Note: the PDK is modified. The flow below ran on IHP SG13G2 with a modified .lib file, in which the cells' delays, pin capacitances and power were randomly rescaled. The results are therefore not those of the original IHP SG13G2. The other PDK files (.lef, .gds, wire RC) are unchanged.

<file path="src/rtl/alsu_out_serializer_pkg.sv">
// Shared types and constants for the ALSU output serializer.
// Holds the data width, frame length, tx FSM states and FIFO entry type.
package alsu_pkg;

  localparam int ALSU_DW    = 6;
  localparam int FRAME_BITS = 10;

  typedef enum logic [2:0] {
    IDLE,
    START,
    DATA,
    ERR,
    PAR,
    STOP
  } tx_state_t;

  typedef struct packed {
    logic               err;
    logic [ALSU_DW-1:0] data;
  } entry_t;

  // Even parity over the whole entry (err and data).
  function automatic logic even_parity(entry_t e);
    return ^e;
  endfunction

endpackage

</file>
<file path="src/rtl/alsu_out_serializer_if.sv">
// Sample-in handshake between the ALSU and the output serializer.
// master drives in_valid/in_data/in_err; slave returns in_ready.
interface alsu_out_serializer_if;
  import alsu_pkg::*;

  logic               in_valid;
  logic [ALSU_DW-1:0] in_data;
  logic               in_err;
  logic               in_ready;

  modport master (
    output in_valid,
    output in_data,
    output in_err,
    input  in_ready
  );

  modport slave (
    input  in_valid,
    input  in_data,
    input  in_err,
    output in_ready
  );

endinterface

</file>
<file path="src/rtl/alsu_out_serializer_sync_fifo.sv">
// Single-clock FIFO with occupancy count; writes while full are dropped.
// Ports: clk, rst (sync, active-low), push/wr_data, pop/rd_data, full, empty, count.
module alsu_sync_fifo #(
  parameter int WIDTH = 7,
  parameter int DEPTH = 8
) (
  input  logic                   clk,
  input  logic                   rst,
  input  logic                   push,
  input  logic [WIDTH-1:0]       wr_data,
  input  logic                   pop,
  output logic [WIDTH-1:0]       rd_data,
  output logic                   full,
  output logic                   empty,
  output logic [$clog2(DEPTH):0] count
);

  localparam int AW = $clog2(DEPTH);
  localparam int CW = AW + 1;

  logic [WIDTH-1:0] mem [DEPTH];
  logic [AW-1:0]    wptr;
  logic [AW-1:0]    rptr;
  logic             do_push;
  logic             do_pop;

  assign full    = (count == CW'(DEPTH));
  assign empty   = (count == '0);
  assign do_push = push && !full;
  assign do_pop  = pop && !empty;
  assign rd_data = mem[rptr];

  always_ff @(posedge clk) begin
    if (!rst) begin
      wptr  <= '0;
      rptr  <= '0;
      count <= '0;
    end else begin
      if (do_push)
        wptr <= wptr + AW'(1);
      if (do_pop)
        rptr <= rptr + AW'(1);
      unique case ({do_push, do_pop})
        2'b10:   count <= count + CW'(1);
        2'b01:   count <= count - CW'(1);
        default: count <= count;
      endcase
    end
  end

  always_ff @(posedge clk) begin
    if (rst && do_push)
      mem[wptr] <= wr_data;
  end

endmodule

</file>
<file path="src/rtl/alsu_out_serializer.sv">
// Buffers tagged ALSU results and shifts them out as 10-bit framed serial words.
// Ports: clk, rst (sync, active-low), up (sample handshake), tx, busy, overflow, count.
module alsu_out_serializer #(
  parameter int DEPTH    = 8,
  parameter int BAUD_DIV = 4
) (
  input  logic                   clk,
  input  logic                   rst,
  alsu_out_serializer_if.slave   up,
  output logic                   tx,
  output logic                   busy,
  output logic                   overflow,
  output logic [$clog2(DEPTH):0] count
);
  import alsu_pkg::*;

  localparam int BW = (BAUD_DIV > 1) ? $clog2(BAUD_DIV) : 1;
  localparam logic [BW-1:0] BAUD_LAST = BW'(BAUD_DIV - 1);
  localparam logic [2:0]    BIT_LAST  = 3'(ALSU_DW - 1);

  tx_state_t          state;
  logic [BW-1:0]      baud;
  logic [2:0]         bitcnt;
  logic [ALSU_DW-1:0] shift;
  logic               err_q;
  logic               par_q;
  entry_t             wr_entry;
  entry_t             head;
  logic               full;
  logic               empty;
  logic               pop;
  logic               bit_end;

  assign wr_entry    = {up.in_err, up.in_data};
  assign up.in_ready = !full;
  assign pop         = (state == IDLE) && !empty;
  assign bit_end     = (baud == BAUD_LAST);

  alsu_sync_fifo #(
    .WIDTH ($bits(entry_t)),
    .DEPTH (DEPTH)
  ) u_fifo (
    .clk     (clk),
    .rst     (rst),
    .push    (up.in_valid),
    .wr_data (wr_entry),
    .pop     (pop),
    .rd_data (head),
    .full    (full),
    .empty   (empty),
    .count   (count)
  );

  always_ff @(posedge clk) begin
    if (!rst)
      overflow <= 1'b0;
    else if (up.in_valid && full)
      overflow <= 1'b1;
  end

  // tx and busy are registered alongside the state so the
  // line never glitches on a state change.
  always_ff @(posedge clk) begin
    if (!rst) begin
      state  <= IDLE;
      tx     <= 1'b1;
      busy   <= 1'b0;
      baud   <= '0;
      bitcnt <= '0;
      shift  <= '0;
      err_q  <= 1'b0;
      par_q  <= 1'b0;
    end else begin
      if (state != IDLE)
        baud <= bit_end ? '0 : baud + BW'(1);
      unique case (state)
        IDLE: begin
          baud <= '0;
          if (!empty) begin
            shift <= head.data;
            err_q <= head.err;
            par_q <= even_parity(head);
            state <= START;
            tx    <= 1'b0;
            busy  <= 1'b1;
          end
        end
        START: begin
          if (bit_end) begin
            state  <= DATA;
            tx     <= shift[0];
            bitcnt <= '0;
          end
        end
        DATA: begin
          if (bit_end) begin
            if (bitcnt == BIT_LAST) begin
              state <= ERR;
              tx    <= err_q;
            end else begin
              shift  <= shift >> 1;
              tx     <= shift[1];
              bitcnt <= bitcnt + 3'd1;
            end
          end
        end
        ERR: begin
          if (bit_end) begin
            state <= PAR;
            tx    <= par_q;
          end
        end
        PAR: begin
          if (bit_end) begin
            state <= STOP;
            tx    <= 1'b1;
          end
        end
        STOP: begin
          if (bit_end) begin
            state <= IDLE;
            tx    <= 1'b1;
            busy  <= 1'b0;
          end
        end
        default: begin
          state <= IDLE;
          tx    <= 1'b1;
          busy  <= 1'b0;
        end
      endcase
    end
  end

endmodule

</file>
<file path="src/flat_wrapper.sv">
// flat-port wrapper written by rule: the top's interface ports become plain ports
module alsu_out_serializer_flat import alsu_pkg::*;
#(
  parameter int DEPTH    = 8,
  parameter int BAUD_DIV = 4
)
  (clk, rst, tx, busy, overflow, count, up_in_valid, up_in_data, up_in_err, up_in_ready);
  alsu_out_serializer_if up_i ();
  input  logic clk;
  input  logic rst;
  output logic tx;
  output logic busy;
  output logic overflow;
  output logic [$clog2(DEPTH):0] count;
  input wire logic [$bits(up_i.in_valid)-1:0] up_in_valid;
  input wire logic [$bits(up_i.in_data)-1:0] up_in_data;
  input wire logic [$bits(up_i.in_err)-1:0] up_in_err;
  output wire logic [$bits(up_i.in_ready)-1:0] up_in_ready;
  assign up_i.in_valid = up_in_valid;
  assign up_i.in_data = up_in_data;
  assign up_i.in_err = up_in_err;
  assign up_in_ready = up_i.in_ready;
  alsu_out_serializer #(.DEPTH(DEPTH), .BAUD_DIV(BAUD_DIV)) u_core (.clk(clk), .rst(rst), .up(up_i), .tx(tx), .busy(busy), .overflow(overflow), .count(count));
endmodule
</file>
<file path="config.mk">
export PLATFORM = ihp-sg13g2
export DESIGN_NAME = alsu_out_serializer_flat
export DESIGN_NICKNAME = d
export VERILOG_FILES = /design/src/rtl/alsu_out_serializer_pkg.sv /design/src/rtl/alsu_out_serializer_if.sv /design/src/rtl/alsu_out_serializer_sync_fifo.sv /design/src/rtl/alsu_out_serializer.sv /design/src/flat_wrapper.sv
export SDC_FILE = /design/constraint.sdc
export NUM_CORES = 1
export LEC_CHECK = 0
export ABC_AREA = 1
export BUFFER_PORTS_ARGS = -buffer_cell sg13g2_buf_1
export CORE_ASPECT_RATIO = 2
export CORE_MARGIN = 20
export CORE_UTILIZATION = 50
export DETAILED_ROUTE_END_ITERATION = 10
export HOLD_SLACK_MARGIN = 0.08
export LIB_FILES = /design/modified/sg13g2_stdcell_typ_1p20V_25C.lib
export PLACE_DENSITY = 0.7
export SLEW_MARGIN = 20
export SYNTH_ARGS = -nofsm -noshare
export SYNTH_HDL_FRONTEND = slang
export SYNTH_SLANG_ARGS = --single-unit
export TNS_END_PERCENT = 10
</file>
<file path="constraint.sdc">
create_clock -name clk -period 1.4 [get_ports clk]
set_input_delay 0.14 -clock clk [delete_from_list [all_inputs] [get_ports clk]]
set_output_delay 0.14 -clock clk [all_outputs]
set_load 0.05 [all_outputs]
</file>
<file path="ihp-sg13g2_excerpts/config.mk">
# Some lines of ihp-sg13g2/config.mk
# A value set with ?= is a default, which the design's own settings replace.
export DONT_USE_CELLS += \
sg13g2_lgcp_1 \
sg13g2_sighold \
sg13g2_slgcp_1 \
sg13g2_dfrbp_2
export IO_PLACER_V ?= Metal2
export IO_PLACER_H ?= Metal3
export MIN_ROUTING_LAYER    ?= Metal2
export MAX_ROUTING_LAYER    ?= Metal5
</file>
<file path="ihp-sg13g2_excerpts/tech.lef">
# Some lines of ihp-sg13g2/lef/sg13g2_tech.lef
LAYER Metal2
  TYPE ROUTING ;
  DIRECTION VERTICAL ;
  PITCH 0.48 ;
  WIDTH 0.20 ;
END Metal2
LAYER Metal3
  TYPE ROUTING ;
  DIRECTION HORIZONTAL ;
  PITCH 0.42 ;
  WIDTH 0.20 ;
END Metal3
LAYER Metal4
  TYPE ROUTING ;
  DIRECTION VERTICAL ;
  PITCH 0.48 ;
  WIDTH 0.20 ;
END Metal4
LAYER Metal5
  TYPE ROUTING ;
  DIRECTION HORIZONTAL ;
  PITCH 0.42 ;
  WIDTH 0.20 ;
END Metal5
# Some lines of ihp-sg13g2/lef/sg13g2_stdcell.lef
SITE CoreSite
  CLASS CORE ;
  SIZE 0.48 BY 3.78 ;
END CoreSite
</file>
<file path="ihp-sg13g2_excerpts/setRC.tcl">
# Some lines of ihp-sg13g2/setRC.tcl
# kohm/um and pF/um, for estimates until the routed wires are extracted.
set_layer_rc -layer Metal2 -resistance 2.53519E-03 -capacitance 1.69121E-04
set_layer_rc -layer Metal3 -resistance 1.54329E-03 -capacitance 1.82832E-04
set_layer_rc -layer Metal4 -resistance 6.31424E-04 -capacitance 1.66454E-04
set_layer_rc -layer Metal5 -resistance 6.84051E-04 -capacitance 8.57431E-05
set_wire_rc -signal -resistance 2.07259E-03 -capacitance 1.73072E-04
set_wire_rc -clock -resistance 2.48603E-03 -capacitance 1.44812E-04
</file>
<file path="ihp-sg13g2_excerpts/modified/cells.lib">
/* modified .lib: these are not the original PDK's values */
/* An excerpt, not the whole library; the values are the modified ones that the flow read. Cells:
   for some kinds of gate, the type with the most instances after synthesis of the first run. Some
   cells of the worst setup path after layout of the first run are included. Delay tables are given
   for some arcs of that path, cut to the rows and columns near its slews and loads. Further tables
   are examples, with their first few index points only. Other cells, attributes and tables are
   omitted. */
/* /design/modified/sg13g2_stdcell_typ_1p20V_25C.lib (modified) */
library (sg13g2_stdcell_typ_1p20V_25C) {
  delay_model : table_lookup;
  capacitive_load_unit (1,pf);
  leakage_power_unit : "1pW";
  time_unit : "1ns";
  voltage_unit : "1V";
  input_threshold_pct_fall : 50;
  input_threshold_pct_rise : 50;
  nom_voltage : 1.2;
  output_threshold_pct_fall : 50;
  output_threshold_pct_rise : 50;
  slew_lower_threshold_pct_fall : 20;
  slew_lower_threshold_pct_rise : 20;
  slew_upper_threshold_pct_fall : 80;
  slew_upper_threshold_pct_rise : 80;
  power_lut_template (POWER_7x7ds1) {
    variable_1 : input_transition_time;
    variable_2 : total_output_net_capacitance;
  }
  lu_table_template (TIMING_DELAY_7x7ds1) {
    variable_1 : input_net_transition;
    variable_2 : total_output_net_capacitance;
  }
  power_lut_template (passive_POWER_7x1ds1) {
    variable_1 : input_transition_time;
  }
  cell (sg13g2_a21oi_1) {
    area : 9.072;
    cell_leakage_power : 184.308;
    pin (Y) {
      direction : "output";
      function : "!((A1*A2)+B1)";
      max_capacitance : 0.3;
      timing () {
        related_pin : "A1";
        timing_sense : negative_unate;
        timing_type : combinational;
        cell_rise (TIMING_DELAY_7x7ds1) {
          index_1 ("0.0186, 0.0966, 0.174");
          index_2 ("0.001, 0.0234");
          values ( \
            "0.032368, 0.123305", \
            "0.050127, 0.145702", \
            "0.0598483, 0.164532" \
          );
        }
      }
    }
    pin (A1) {
      direction : "input";
      capacitance : 0.00319476;
      rise_capacitance : 0.00316508;
      fall_capacitance : 0.00322444;
    }
    pin (A2) {
      direction : "input";
      capacitance : 0.00323246;
      rise_capacitance : 0.00328157;
      fall_capacitance : 0.00318335;
    }
    pin (B1) {
      direction : "input";
      capacitance : 0.00305099;
      rise_capacitance : 0.00312573;
      fall_capacitance : 0.00297626;
    }
  }
  cell (sg13g2_buf_1) {
    area : 7.2576;
    pin (X) {
      direction : "output";
      function : "A";
      max_capacitance : 0.3;
      timing () {
        related_pin : "A";
        timing_sense : positive_unate;
        timing_type : combinational;
        cell_fall (TIMING_DELAY_7x7ds1) {
          index_1 ("0.174, 0.3294");
          index_2 ("0.039, 0.0648, 0.108");
          values ( \
            "0.2283, 0.294532, 0.404876", \
            "0.263985, 0.33029, 0.440671" \
          );
        }
      }
    }
    pin (A) {
      direction : "input";
      capacitance : 0.002535;
      rise_capacitance : 0.00256786;
      fall_capacitance : 0.00250214;
    }
  }
  cell (sg13g2_buf_2) {
    area : 9.072;
    cell_leakage_power : 426.631;
    pin (X) {
      direction : "output";
      function : "A";
      max_capacitance : 0.6;
    }
    pin (A) {
      direction : "input";
      capacitance : 0.00293357;
      rise_capacitance : 0.00298256;
      fall_capacitance : 0.00288458;
    }
  }
  cell (sg13g2_dfrbpq_1) {
    area : 48.9888;
    cell_leakage_power : 1174.19;
    pin (Q) {
      direction : "output";
      function : "IQ";
      max_capacitance : 0.3;
      timing () {
        related_pin : "CLK";
        timing_sense : non_unate;
        timing_type : rising_edge;
        cell_rise (TIMING_DELAY_7x7ds1) {
          index_1 ("0.0186, 0.0966, 0.174");
          index_2 ("0.001, 0.0234");
          values ( \
            "0.135991, 0.192754", \
            "0.168678, 0.225941", \
            "0.19101, 0.248168" \
          );
        }
      }
    }
    pin (CLK) {
      direction : "input";
      capacitance : 0.00265889;
      rise_capacitance : 0.00285058;
      fall_capacitance : 0.00243526;
      internal_power () {
        rise_power (passive_POWER_7x1ds1) {
          index_1 ("0.0186, 0.0966");
          values ( \
            "0.0100526, 0.00970106" \
          );
        }
      }
    }
    pin (D) {
      direction : "input";
      capacitance : 0.00136284;
      rise_capacitance : 0.00135315;
      fall_capacitance : 0.00137253;
    }
    pin (RESET_B) {
      direction : "input";
      capacitance : 0.00488319;
      rise_capacitance : 0.00489273;
      fall_capacitance : 0.00487524;
    }
    ff (IQ,IQN) {
      clear : "RESET_B'";
      clocked_on : "CLK";
      next_state : "D";
    }
  }
  cell (sg13g2_dlygate4sd3_1) {
    area : 16.3296;
    pin (X) {
      direction : "output";
      function : "A";
      max_capacitance : 0.3;
      timing () {
        related_pin : "A";
        timing_sense : positive_unate;
        timing_type : combinational;
        cell_rise (TIMING_DELAY_7x7ds1) {
          index_1 ("0.0186, 0.0966, 0.174");
          index_2 ("0.001, 0.0234");
          values ( \
            "0.396809, 0.486398", \
            "0.443519, 0.533153", \
            "0.478025, 0.567563" \
          );
        }
      }
    }
    pin (A) {
      direction : "input";
      capacitance : 0.00168196;
      rise_capacitance : 0.00166114;
      fall_capacitance : 0.00170279;
    }
  }
  cell (sg13g2_inv_1) {
    area : 5.4432;
    cell_leakage_power : 114.036;
    pin (Y) {
      direction : "output";
      function : "!(A)";
      max_capacitance : 0.3;
      timing () {
        related_pin : "A";
        timing_sense : negative_unate;
        timing_type : combinational;
        cell_fall (TIMING_DELAY_7x7ds1) {
          index_1 ("0.0186, 0.0966, 0.174");
          index_2 ("0.001, 0.0234, 0.039");
          values ( \
            "0.0182931, 0.0663763, 0.0980794", \
            "0.0365095, 0.108422, 0.143043", \
            "0.0463743, 0.139743, 0.180478" \
          );
        }
      }
    }
    pin (A) {
      direction : "input";
      capacitance : 0.00232263;
      rise_capacitance : 0.00236455;
      fall_capacitance : 0.00228073;
    }
  }
  cell (sg13g2_nand2_1) {
    area : 7.2576;
    cell_leakage_power : 164.929;
    pin (Y) {
      direction : "output";
      function : "!(A*B)";
      max_capacitance : 0.3;
      internal_power () {
        related_pin : "B";
        rise_power (POWER_7x7ds1) {
          index_1 ("0.0186, 0.0966, 0.174");
          index_2 ("0.001, 0.0234");
          values ( \
            "0.00186061, 0.00200133", \
            "0.0017151, 0.00187149", \
            "0.00182606, 0.00181267" \
          );
        }
      }
    }
    pin (A) {
      direction : "input";
      capacitance : 0.00282821;
      rise_capacitance : 0.00286909;
      fall_capacitance : 0.00278734;
    }
    pin (B) {
      direction : "input";
      capacitance : 0.00291856;
      rise_capacitance : 0.00303411;
      fall_capacitance : 0.002803;
    }
  }
  cell (sg13g2_nand4_1) {
    area : 10.8864;
    pin (Y) {
      direction : "output";
      function : "!(A*B*C*D)";
      max_capacitance : 0.3;
      timing () {
        related_pin : "D";
        timing_sense : negative_unate;
        timing_type : combinational;
        cell_fall (TIMING_DELAY_7x7ds1) {
          index_1 ("0.0186, 0.0966, 0.174");
          index_2 ("0.001, 0.0234");
          values ( \
            "0.0713424, 0.224365", \
            "0.0935628, 0.249387", \
            "0.10879, 0.269555" \
          );
        }
      }
    }
    pin (A) {
      direction : "input";
      capacitance : 0.00281361;
      rise_capacitance : 0.00284442;
      fall_capacitance : 0.00278279;
    }
    pin (B) {
      direction : "input";
      capacitance : 0.00295013;
      rise_capacitance : 0.00304484;
      fall_capacitance : 0.00285542;
    }
    pin (C) {
      direction : "input";
      capacitance : 0.00296849;
      rise_capacitance : 0.00307565;
      fall_capacitance : 0.00286133;
    }
    pin (D) {
      direction : "input";
      capacitance : 0.00293935;
      rise_capacitance : 0.00305884;
      fall_capacitance : 0.00281987;
    }
  }
  cell (sg13g2_nor2_1) {
    area : 7.2576;
    cell_leakage_power : 221.406;
    pin (Y) {
      direction : "output";
      function : "!(A+B)";
      max_capacitance : 0.3;
      timing () {
        related_pin : "B";
        timing_sense : negative_unate;
        timing_type : combinational;
        cell_rise (TIMING_DELAY_7x7ds1) {
          index_1 ("0.0186, 0.0966, 0.174");
          index_2 ("0.001, 0.0234, 0.039");
          values ( \
            "0.0322538, 0.152774, 0.234759", \
            "0.0530697, 0.184901, 0.266977", \
            "0.0643135, 0.215169, 0.298415" \
          );
        }
      }
    }
    pin (A) {
      direction : "input";
      capacitance : 0.00273661;
      rise_capacitance : 0.00271096;
      fall_capacitance : 0.00276226;
    }
    pin (B) {
      direction : "input";
      capacitance : 0.00262715;
      rise_capacitance : 0.00269349;
      fall_capacitance : 0.00256081;
    }
  }
  cell (sg13g2_o21ai_1) {
    area : 9.072;
    cell_leakage_power : 188.694;
    pin (Y) {
      direction : "output";
      function : "!((A1+A2)*B1)";
      max_capacitance : 0.3;
      timing () {
        related_pin : "A2";
        timing_sense : negative_unate;
        timing_type : combinational;
        cell_rise (TIMING_DELAY_7x7ds1) {
          index_1 ("0.0966, 0.174");
          index_2 ("0.001, 0.0234, 0.039");
          values ( \
            "0.0624072, 0.178914, 0.255398", \
            "0.0770648, 0.203624, 0.280419" \
          );
        }
      }
      internal_power () {
        related_pin : "B1";
        rise_power (POWER_7x7ds1) {
          index_1 ("0.0186, 0.0966");
          index_2 ("0.001, 0.0234");
          values ( \
            "0.00139817, 0.00182217", \
            "0.00127155, 0.00162731" \
          );
        }
      }
    }
    pin (A1) {
      direction : "input";
      capacitance : 0.0030344;
      rise_capacitance : 0.00311776;
      fall_capacitance : 0.00295103;
    }
    pin (A2) {
      direction : "input";
      capacitance : 0.00300654;
      rise_capacitance : 0.00317479;
      fall_capacitance : 0.00283829;
    }
    pin (B1) {
      direction : "input";
      capacitance : 0.00288867;
      rise_capacitance : 0.00296966;
      fall_capacitance : 0.00280768;
    }
  }
  cell (sg13g2_tiehi) {
    area : 7.2576;
    cell_leakage_power : 95.2284;
    pin (L_HI) {
      direction : "output";
      function : "1";
    }
  }
  cell (sg13g2_xnor2_1) {
    area : 14.5152;
    cell_leakage_power : 370.057;
    pin (Y) {
      direction : "output";
      function : "!(A^B)";
      max_capacitance : 0.3;
      timing () {
        related_pin : "A";
        timing_sense : non_unate;
        timing_type : combinational;
        cell_rise (TIMING_DELAY_7x7ds1) {
          index_1 ("0.0186, 0.0966, 0.174");
          index_2 ("0.001, 0.0234");
          values ( \
            "0.0407971, 0.139811", \
            "0.0614534, 0.163937", \
            "0.0742854, 0.184775" \
          );
        }
      }
    }
    pin (A) {
      direction : "input";
      capacitance : 0.00601532;
      rise_capacitance : 0.00605083;
      fall_capacitance : 0.0059798;
    }
    pin (B) {
      direction : "input";
      capacitance : 0.00544449;
      rise_capacitance : 0.00546728;
      fall_capacitance : 0.0054217;
    }
  }
}
</file>
(results with the modified .lib)
The excerpt's cells in the synthesized netlist of the first run.
Cells by type: nand2_1 (count 108, total area 783.8 sq um); o21ai_1 (count 91, total area 825.6 sq um); dfrbpq_1 (count 88, total area 4311.0 sq um); a21oi_1 (count 44, total area 399.2 sq um); inv_1 (count 41, total area 223.2 sq um); nor2_1 (count 23, total area 166.9 sq um); buf_2 (count 10, total area 90.7 sq um); xnor2_1 (count 5, total area 72.6 sq um); nand4_1 (count 4, total area 43.5 sq um); buf_1 (count 2, total area 14.5 sq um); tiehi (count 1, total area 7.3 sq um); other types (16) (count 107, total area 1179.2 sq um); total (count 524, total area 8117.5 sq um).

Cell delays on the worst setup path of the routed design of the first run. Loads are pin plus wire capacitance. Wire resistance can move a delay away from a plain table lookup.

Path type: in2reg. Arrival at the input port: 0.1400 ns.

Arc by arc: dlygate4sd3_1 (timing arc A->X, edge in and out rise->rise, wire delay to the input 0.0000 ns, input slew 0.0001 ns, output load 0.0046 pF, arc delay 0.4000 ns); buf_1 (timing arc A->X, edge in and out rise->rise, wire delay to the input 0.0000 ns, input slew 0.0461 ns, output load 0.0206 pF, arc delay 0.1368 ns); inv_1 (timing arc A->Y, edge in and out rise->fall, wire delay to the input 0.0001 ns, input slew 0.1052 ns, output load 0.0198 pF, arc delay 0.0995 ns); nor2_1 (timing arc B->Y, edge in and out fall->rise, wire delay to the input 0.0002 ns, input slew 0.0797 ns, output load 0.0111 pF, arc delay 0.1071 ns); nand4_1 (timing arc D->Y, edge in and out rise->fall, wire delay to the input 0.0000 ns, input slew 0.1034 ns, output load 0.0206 pF, arc delay 0.2317 ns); buf_1 (timing arc A->X, edge in and out fall->fall, wire delay to the input 0.0005 ns, input slew 0.2196 ns, output load 0.0441 pF, arc delay 0.2507 ns); o21ai_1 (timing arc A2->Y, edge in and out fall->rise, wire delay to the input 0.0018 ns, input slew 0.1638 ns, output load 0.0027 pF, arc delay 0.0847 ns).

Data arrival time: 1.4534 ns. Required time: 1.6557 ns. Path slack: 0.2023 ns.

(results with the modified .lib)
==> key figures, run 1 <==
Run status
  • Result of the run: finished, violations left
  • Failing checks: max-fanout violations

Placed design
  • Placer congestion estimate: about 0.49
  • Port bufs: 17
  • Placed cell areas: 8780 sq um
  • Pre-CTS setup slack: roughly 0.23 ns
  • Dpl hpwl: roughly 11000 um

Floorplan
  • Die Y: about 220 um
  • Die width: about 130 um
  • Core area: about 16000 sq um
  • Row cnt: 46
  • Io pins: 18
  • N_taps: 0
  • Die Area: approximately 29000 sq um
  • Starting Density: between 50% and 60%

Setup path
  • FF-to-FF path depth: 11
  • Critical Path AT: ~1.5 ns
  • Critical Path RT: roughly 1.7 ns
  • Worst Setup End Kind: flip-flop
  • Crit Path Class: in -> reg
  • CP Capture Point: u_core.u_fifo.mem[1][4]
  • R2r setup slk: 0.20 ns
  • WP depth: 7
  • Critical path's most frequent cell: buf_1
  • Setup crit start: rst
  • CP max-delay cell: dlygate4sd3_1
  • CP Max Fanout: 8
  • Buf/Inv on CP: 4
  • Critical-path cell list: dlygate4sd3_1 > buf_1 > inv_1 > nor2_1 > nand4_1 > buf_1 > o21ai_1
  • Max stage delay on crit path: around 0.4 ns
  • CP Launch Type: primary input
  • CP top delay family: buffers and inverters
  • Reg-to-reg endpoint: u_core.par_q

Clock network
  • CTS root buffer: buf_8
  • CTS sink cnt: 88
  • CTS Buffer Depth: 2
  • Post-CTS setup buffer count: 0
  • Cts repair resizes: 0
  • H-Tree Depth: 4
  • Skew-Pair Late Insertion Delay: ~0.37 ns
  • CTS tree: built
  • Clock transition at path regs: ~0.040 ns
  • Total CTS buffers: 17

Pwr
  • Logic gate share of total power: roughly 25%
  • Worst vdd ir: ~7600 uV
  • Switching fraction of total power: 27.9%
  • P per Cell Area: about 930 nW/um^2
  • Int Power: roughly 6.6 mW
  • Static Leakage: between 700 and 800 nW
  • Sw Pwr: between 2 and 3 mW
  • Clock power share: 27.7%
  • Register share of total power: a little under half

STA
  • Min Tclk post-route: ~1.2 ns
  • Period utilization: 85.5%
  • Final setup fails: 0
  • Worst hold margin: about 0.23 ns
  • FMAX: about 830 MHz
  • Worst slew pin tran: between 0.2 and 0.3 ns
  • Slew Limit Headroom: approximately nine tenths
  • Fin. Hold Viols: 0
  • Max-fanout violation count: 1
  • Clock skew: 0.00589 ns
  • Final slew viol count: 0
  • RSZ-0062 raised after global routing: no
  • Final worst slack: ~0.20 ns

Final layout
  • Area growth syn-to-layout: 20.1%
  • Fill cell count: roughly 850
  • Fin util: 62.5%
  • Post-route cell area: a little under 10000 sq um
  • Ratio of cells with drive above 1 in the final layout: around a tenth
  • Layout net count: between 600 and 700
  • Antenna cells: 0

Min path
  • Worst Hold Class: reg -> reg

Yosys
  • Cell taking the most area after synthesis: dfrbpq_1
  • Seq cells post-synth: 88
  • Post-Syn Area: 8120 sq um
  • Synth area leaders: dfrbpq_1 (53%), o21ai_1 (10%), nand2_1 (9.7%)
  • Syn Inst Count: roughly 520
  • Commonest cells in the netlist: nand2_1 (108), o21ai_1 (91), dfrbpq_1 (88)
  • Mapped Avg Cell Area: 15.5 sq um
  • Prevailing post-synth register cell: dfrbpq_1
  • Post-synth top area share: 53.1%
  • Netlist cell types: 27
  • Seq/Total Area, Yosys: between 50% and 60%
  • Most frequent cell after synthesis: nand2_1
  • Number of synthesis warnings: 1

Route
  • DR pass1 iterations: 4
  • Via count: around 3.8k
  • DRT antenna net count: 0
  • DRC Markers: 0
  • Wirelength per Cell: 21.3 um
  • Vias/cell: 5.69
  • Iter 0 DRT Violations: 220
  • Drt total wl: 14200 um

Global routing
  • GRT Total Usage: between 7 and 8%
  • Largest net degree at the start of global routing: 17
  • Initial antenna violation count: 0
  • Grt ovf: 0
  • Vias in the first global route: around 3.6k
  • First-pass GRT wire length: between 20000 and 25000 um

Job
  • Max-Cap Viols: 0
==> timing repair <==
action,4_1_cts,5_1_grt
endpoints found under the hold margin,61,0
setup endpoints to repair,0,0
hold buffers,9,0
==> worst min-delay path by stage <==
| stage | start | to | slack, ns | cells after the start |
|---|---|---|---|---|
| global route | u_core.u_fifo.mem[5][5] | u_core.u_fifo.mem[5][5] | 0.25 | 2 |
| floorplan | u_core.baud[0] | u_core.baud[0] | 0.21 | 1 |
| detailed placement | u_core.baud[0] | u_core.baud[0] | 0.22 | 1 |
| global placement | u_core.baud[0] | u_core.baud[0] | 0.22 | 1 |
| CTS | u_core.baud[0] | u_core.baud[0] | 0.23 | 1 |
| finish | u_core.baud[0] | u_core.baud[0] | 0.23 | 1 |
==> power groups by stage <==
| stage | registers [mW] | logic, mW | clock network [mW] |
|---|---|---|---|
| global route | 4.38 | 2.55 | 2.66 |
| CTS | 4.33 | 2.27 | 2.56 |
| floorplan | 4.36 | 1.65 | 0 |
| global placement | 4.35 | 2.18 | 0 |
| detailed placement | 4.36 | 2.24 | 0 |
| finish | 4.32 | 2.26 | 2.52 |
==> worst register-to-register path, stage by stage, from the launching register on <==
cell      delay [ns]
dfrbpq_1        0.21
buf_1           0.16
buf_1           0.17
nand2_1         0.07
o21ai_1         0.04
a21oi_1         0.05
nand2_1         0.04
nand2_1         0.05
xnor2_1         0.08
xnor2_1         0.08
nand2b_1        0.07
a21oi_1         0.05
==> stage by stage <==
step | power, mW | std cells | setup TNS, ns
2_1_floorplan | 6.01 | 611 | -0.00566
5_1_grt | 9.59 | 668 | 0
3_5_place_dp | 6.60 | 634 | 0
3_3_place_gp | 6.53 | 634 | 0
6_report | 9.11 | 668 | 0
4_1_cts | 9.17 | 668 | 0
==> registers in the layout, indices dropped and copies added, names as in the netlist, 2 cells and up, named ones only <==
name and flops:
u_core.u_fifo.mem 56, u_core.shift 6, u_core.u_fifo.count 4, u_core.bitcnt 3
u_core.state 3, u_core.u_fifo.rptr 3, u_core.u_fifo.wptr 3, u_core.baud 2
==> logic make-up after synthesis <==
| logic type | synth area share, % |
|---|---|
| AO/OA/AOI/OAI | 15.8 |
| XOR/XNOR | 0.894 |
| buffers and inverters | 8.31 |
| flip-flops | 53.1 |
| other | 0.0894 |
| AND/OR/NAND/NOR | 21.8 |
==> layout by cell type, fill, tap and decap left out, drive strengths merged <==
master	n
a21o	1
a21oi	44
a22oi	4
buf	72
dfrbpq	88
dlygate4sd3	9
inv	52
nand2	115
nand2b	31
nand3	22
nand4	4
nor2	27
nor2b	6
nor3	9
o21ai	91
tiehi	88
xnor2	5
==> per-layer routing <==
metal	GRT usage, %	wire (um)
Metal5	0	0
Metal2	22.2	8690
Metal3	8.22	4690
Metal4	0.518	833
==> layout make-up <==
cell class / count / area [sq um] / share of cell area (%)
clock buffer: 25 / 822 / 8.43
inverter: 52 / 350 / 3.59
multi-input combinational: 359 / 3120 / 32.0
sequential: 88 / 4320 / 44.3
tie: 88 / 639 / 6.55
timing repair buffer: 56 / 499 / 5.12
No activity file was read; power rests on OpenSTA's default activity.
==> run 2: changes to the inputs <==
--- a/config.mk
+++ b/config.mk
@@ -6,14 +6,14 @@
 export NUM_CORES = 1
 export LEC_CHECK = 0
 export ABC_AREA = 1
-export BUFFER_PORTS_ARGS = -buffer_cell sg13g2_buf_1
 export CORE_ASPECT_RATIO = 2
 export CORE_MARGIN = 20
-export CORE_UTILIZATION = 50
+export CORE_UTILIZATION = 40
 export DETAILED_ROUTE_END_ITERATION = 10
+export DONT_BUFFER_PORTS = 1
 export HOLD_SLACK_MARGIN = 0.08
 export LIB_FILES = /design/modified/sg13g2_stdcell_typ_1p20V_25C.lib
-export PLACE_DENSITY = 0.7
+export PLACE_DENSITY = 0.57
 export SLEW_MARGIN = 20
 export SYNTH_ARGS = -nofsm -noshare
 export SYNTH_HDL_FRONTEND = slang
==> constraint.sdc (replaced) <==
create_clock -name clk -period 1.47 [get_ports clk]
set_input_delay 0.147 -clock clk [delete_from_list [all_inputs] [get_ports clk]]
set_output_delay 0.147 -clock clk [all_outputs]
set_load 0.05 [all_outputs]
(results with the modified .lib)
==> run 2 against run 1 <==
The flow still finishes with violations (max-fanout violations). First-iteration DRC count up 2.3%. Core utilization decreased by 13 points. Cell area is 0.26% higher. Sequential power is 4% lower. Largest power group unchanged.
==> key figures, run 2 (same netlist as run 1, synthesis figures left out) <==
Run status
  • Result of the run: finished, violations left
  • Failing checks: max-fanout violations

Global routing
  • Grt ovf: 0
  • First-pass GRT wire length: approximately 24000 um
  • Initial antenna violation count: 0
  • Largest net degree at the start of global routing: 17
  • GRT Total Usage: between 6 and 7%
  • Vias in the first global route: 3690

STA
  • RSZ-0062 raised after global routing: yes
  • Fin. Hold Viols: 0
  • Slew Limit Headroom: a little under nine tenths
  • Period utilization: a little over nine tenths
  • Min Tclk post-route: between 1 and 1.5 ns
  • Max-fanout violation count: 1
  • Worst slew pin tran: 0.344 ns
  • Final setup fails: 0
  • Worst hold margin: between 0.2 and 0.25 ns
  • Clock skew: 0.00733 ns
  • Final slew viol count: 0
  • FMAX: around 700 MHz

Placed design
  • Placer congestion estimate: roughly 0.47
  • Port bufs: 0
  • Dpl hpwl: around 11000 um

Clock network
  • Skew-Pair Late Insertion Delay: about 0.37 ns
  • Clock transition at path regs: ~0.04 ns
  • CTS root buffer: buf_8
  • CTS tree: built
  • Total CTS buffers: 17
  • H-Tree Depth: 4
  • CTS Buffer Depth: 2
  • CTS sink cnt: between 80 and 90

Pwr
  • Sw Pwr: 2.43 mW
  • Logic gate share of total power: 25.0%
  • Clock power share: 27.7%
  • P per Cell Area: roughly 890 nW/um^2
  • Register share of total power: a little under half
  • Total chip power: 8.73 mW
  • Int Power: 6.30 mW
  • Static Leakage: 1150 nW
  • Switching fraction of total power: between 20% and 30%
  • Worst vdd ir: around 8400 uV

Route
  • Wirelength per Cell: 22.2 um
  • DRC Markers: 0
  • DRT antenna net count: 0
  • DR pass1 iterations: 4
  • Vias/cell: between 5 and 6
  • Iter 0 DRT Violations: between 200 and 250
  • Via count: around 3.7k
  • Drt total wl: approximately 15000 um

Final layout
  • Layout net count: 667
  • Most frequent cells in the layout: nand2_1 (108), o21ai_1 (91), dfrbpq_1 (88), tiehi (88), a21oi_1 (44)
  • Commonest non-fill, non-tap cell in the layout: nand2_1
  • Largest regs: u_core.u_fifo.mem x56, u_core.shift x6, u_core.u_fifo.count x4
  • Ratio of cells with drive above 1 in the final layout: 9.35%
  • Max FFs per register: 56
  • Area growth syn-to-layout: 20.5%
  • Biggest register: u_core.u_fifo.mem
  • Antenna cells: 0

Setup path
  • Worst Setup End Kind: flip-flop
  • Critical Path AT: approximately 1.7 ns
  • Critical Path RT: 1.73 ns
  • CP Max Fanout: 8
  • CP Launch Type: flip-flop
  • Crit Path Class: reg -> reg

Floorplan
  • Die Area: roughly 34000 sq um
  • Core area: just under 20000 sq um
  • Die width: 141 um
  • Row cnt: 52
  • Starting Density: 41.2%
  • Die Y: 241 um
  • Io pins: 18
  • N_taps: 0

Min path
  • Worst Hold Class: reg -> reg

Job
  • Max-Cap Viols: 0
-- run 2: per-layer routing --
layer   routed length [um]  GRT usage, %  part of all wire [%]
Metal5                   0             0                     0
Metal3                5220          7.87                    35
Metal2                8650          18.3                    59
Metal4                 878         0.646                   6.0
-- run 2: path summary, 6_finish.rpt --
path	slack (ns)	depth (start not counted)	from	to
setup / recovery	0.04	10	u_core.u_fifo.count[2]	u_core.u_fifo.count[1]
hold / removal	0.23	1	u_core.baud[0]	u_core.baud[0]
setup reg to reg	0.04	10	u_core.u_fifo.count[2]	u_core.u_fifo.count[1]
hold reg to reg	0.23	1	u_core.baud[0]	u_core.baud[0]
-- run 2: cell type report --
cell class              instances  area [sq um]
fillers                      1196          9940
tie cells                      88           639
inverters                      52           350
flip-flops and latches         88          4310
repair buffers                 51           532
clock buffers                  25           822
multi-input cells             359          3120
-- run 2: through the flow --
stage | setup WS, ns | TNS (ns) | util (%) | instances | area (sq um)
finish | 0.0392 | 0 | 49.6 | 663 | 9780
global route | -0.0573 | -0.0573 | 49.6 | 663 | 9780
CTS | 0.00329 | 0 | 49.4 | 658 | 9730
detailed placement | 0.280 | 0 | 43.9 | 618 | 8670
global placement | 0.282 | 0 | 43.9 | 618 | 8670
floorplan | 0.0145 | 0 | - | 611 | 8750
-- run 2: power by group through the flow --
stage	clock (mW)	combinational, mW	sequential, mW
after floorplan	0	1.58	4.15
after global placement	0	2.06	4.15
after detailed placement	0	2.08	4.17
after CTS	2.46	2.19	4.14
after global routing	2.55	2.47	4.18
final	2.42	2.18	4.13
-- run 2: repair_timing --
action	CTS	global route
resized for setup	0	1
hold endpoints to repair	79	0
setup buffers	0	3
hold buffers	15	0
endpoints found under the setup margin	0	15
-- run 2: worst max-delay path, cell delays in order (launching register included) --
cell,delay [ns]
dfrbpq_1,0.19
inv_8,0.03
nand4_1,0.16
nand2_2,0.14
inv_2,0.08
nor2_1,0.08
nand2_1,0.05
o21ai_1,0.05
o21ai_1,0.05
dlygate4sd3_1,0.45
a21oi_1,0.05
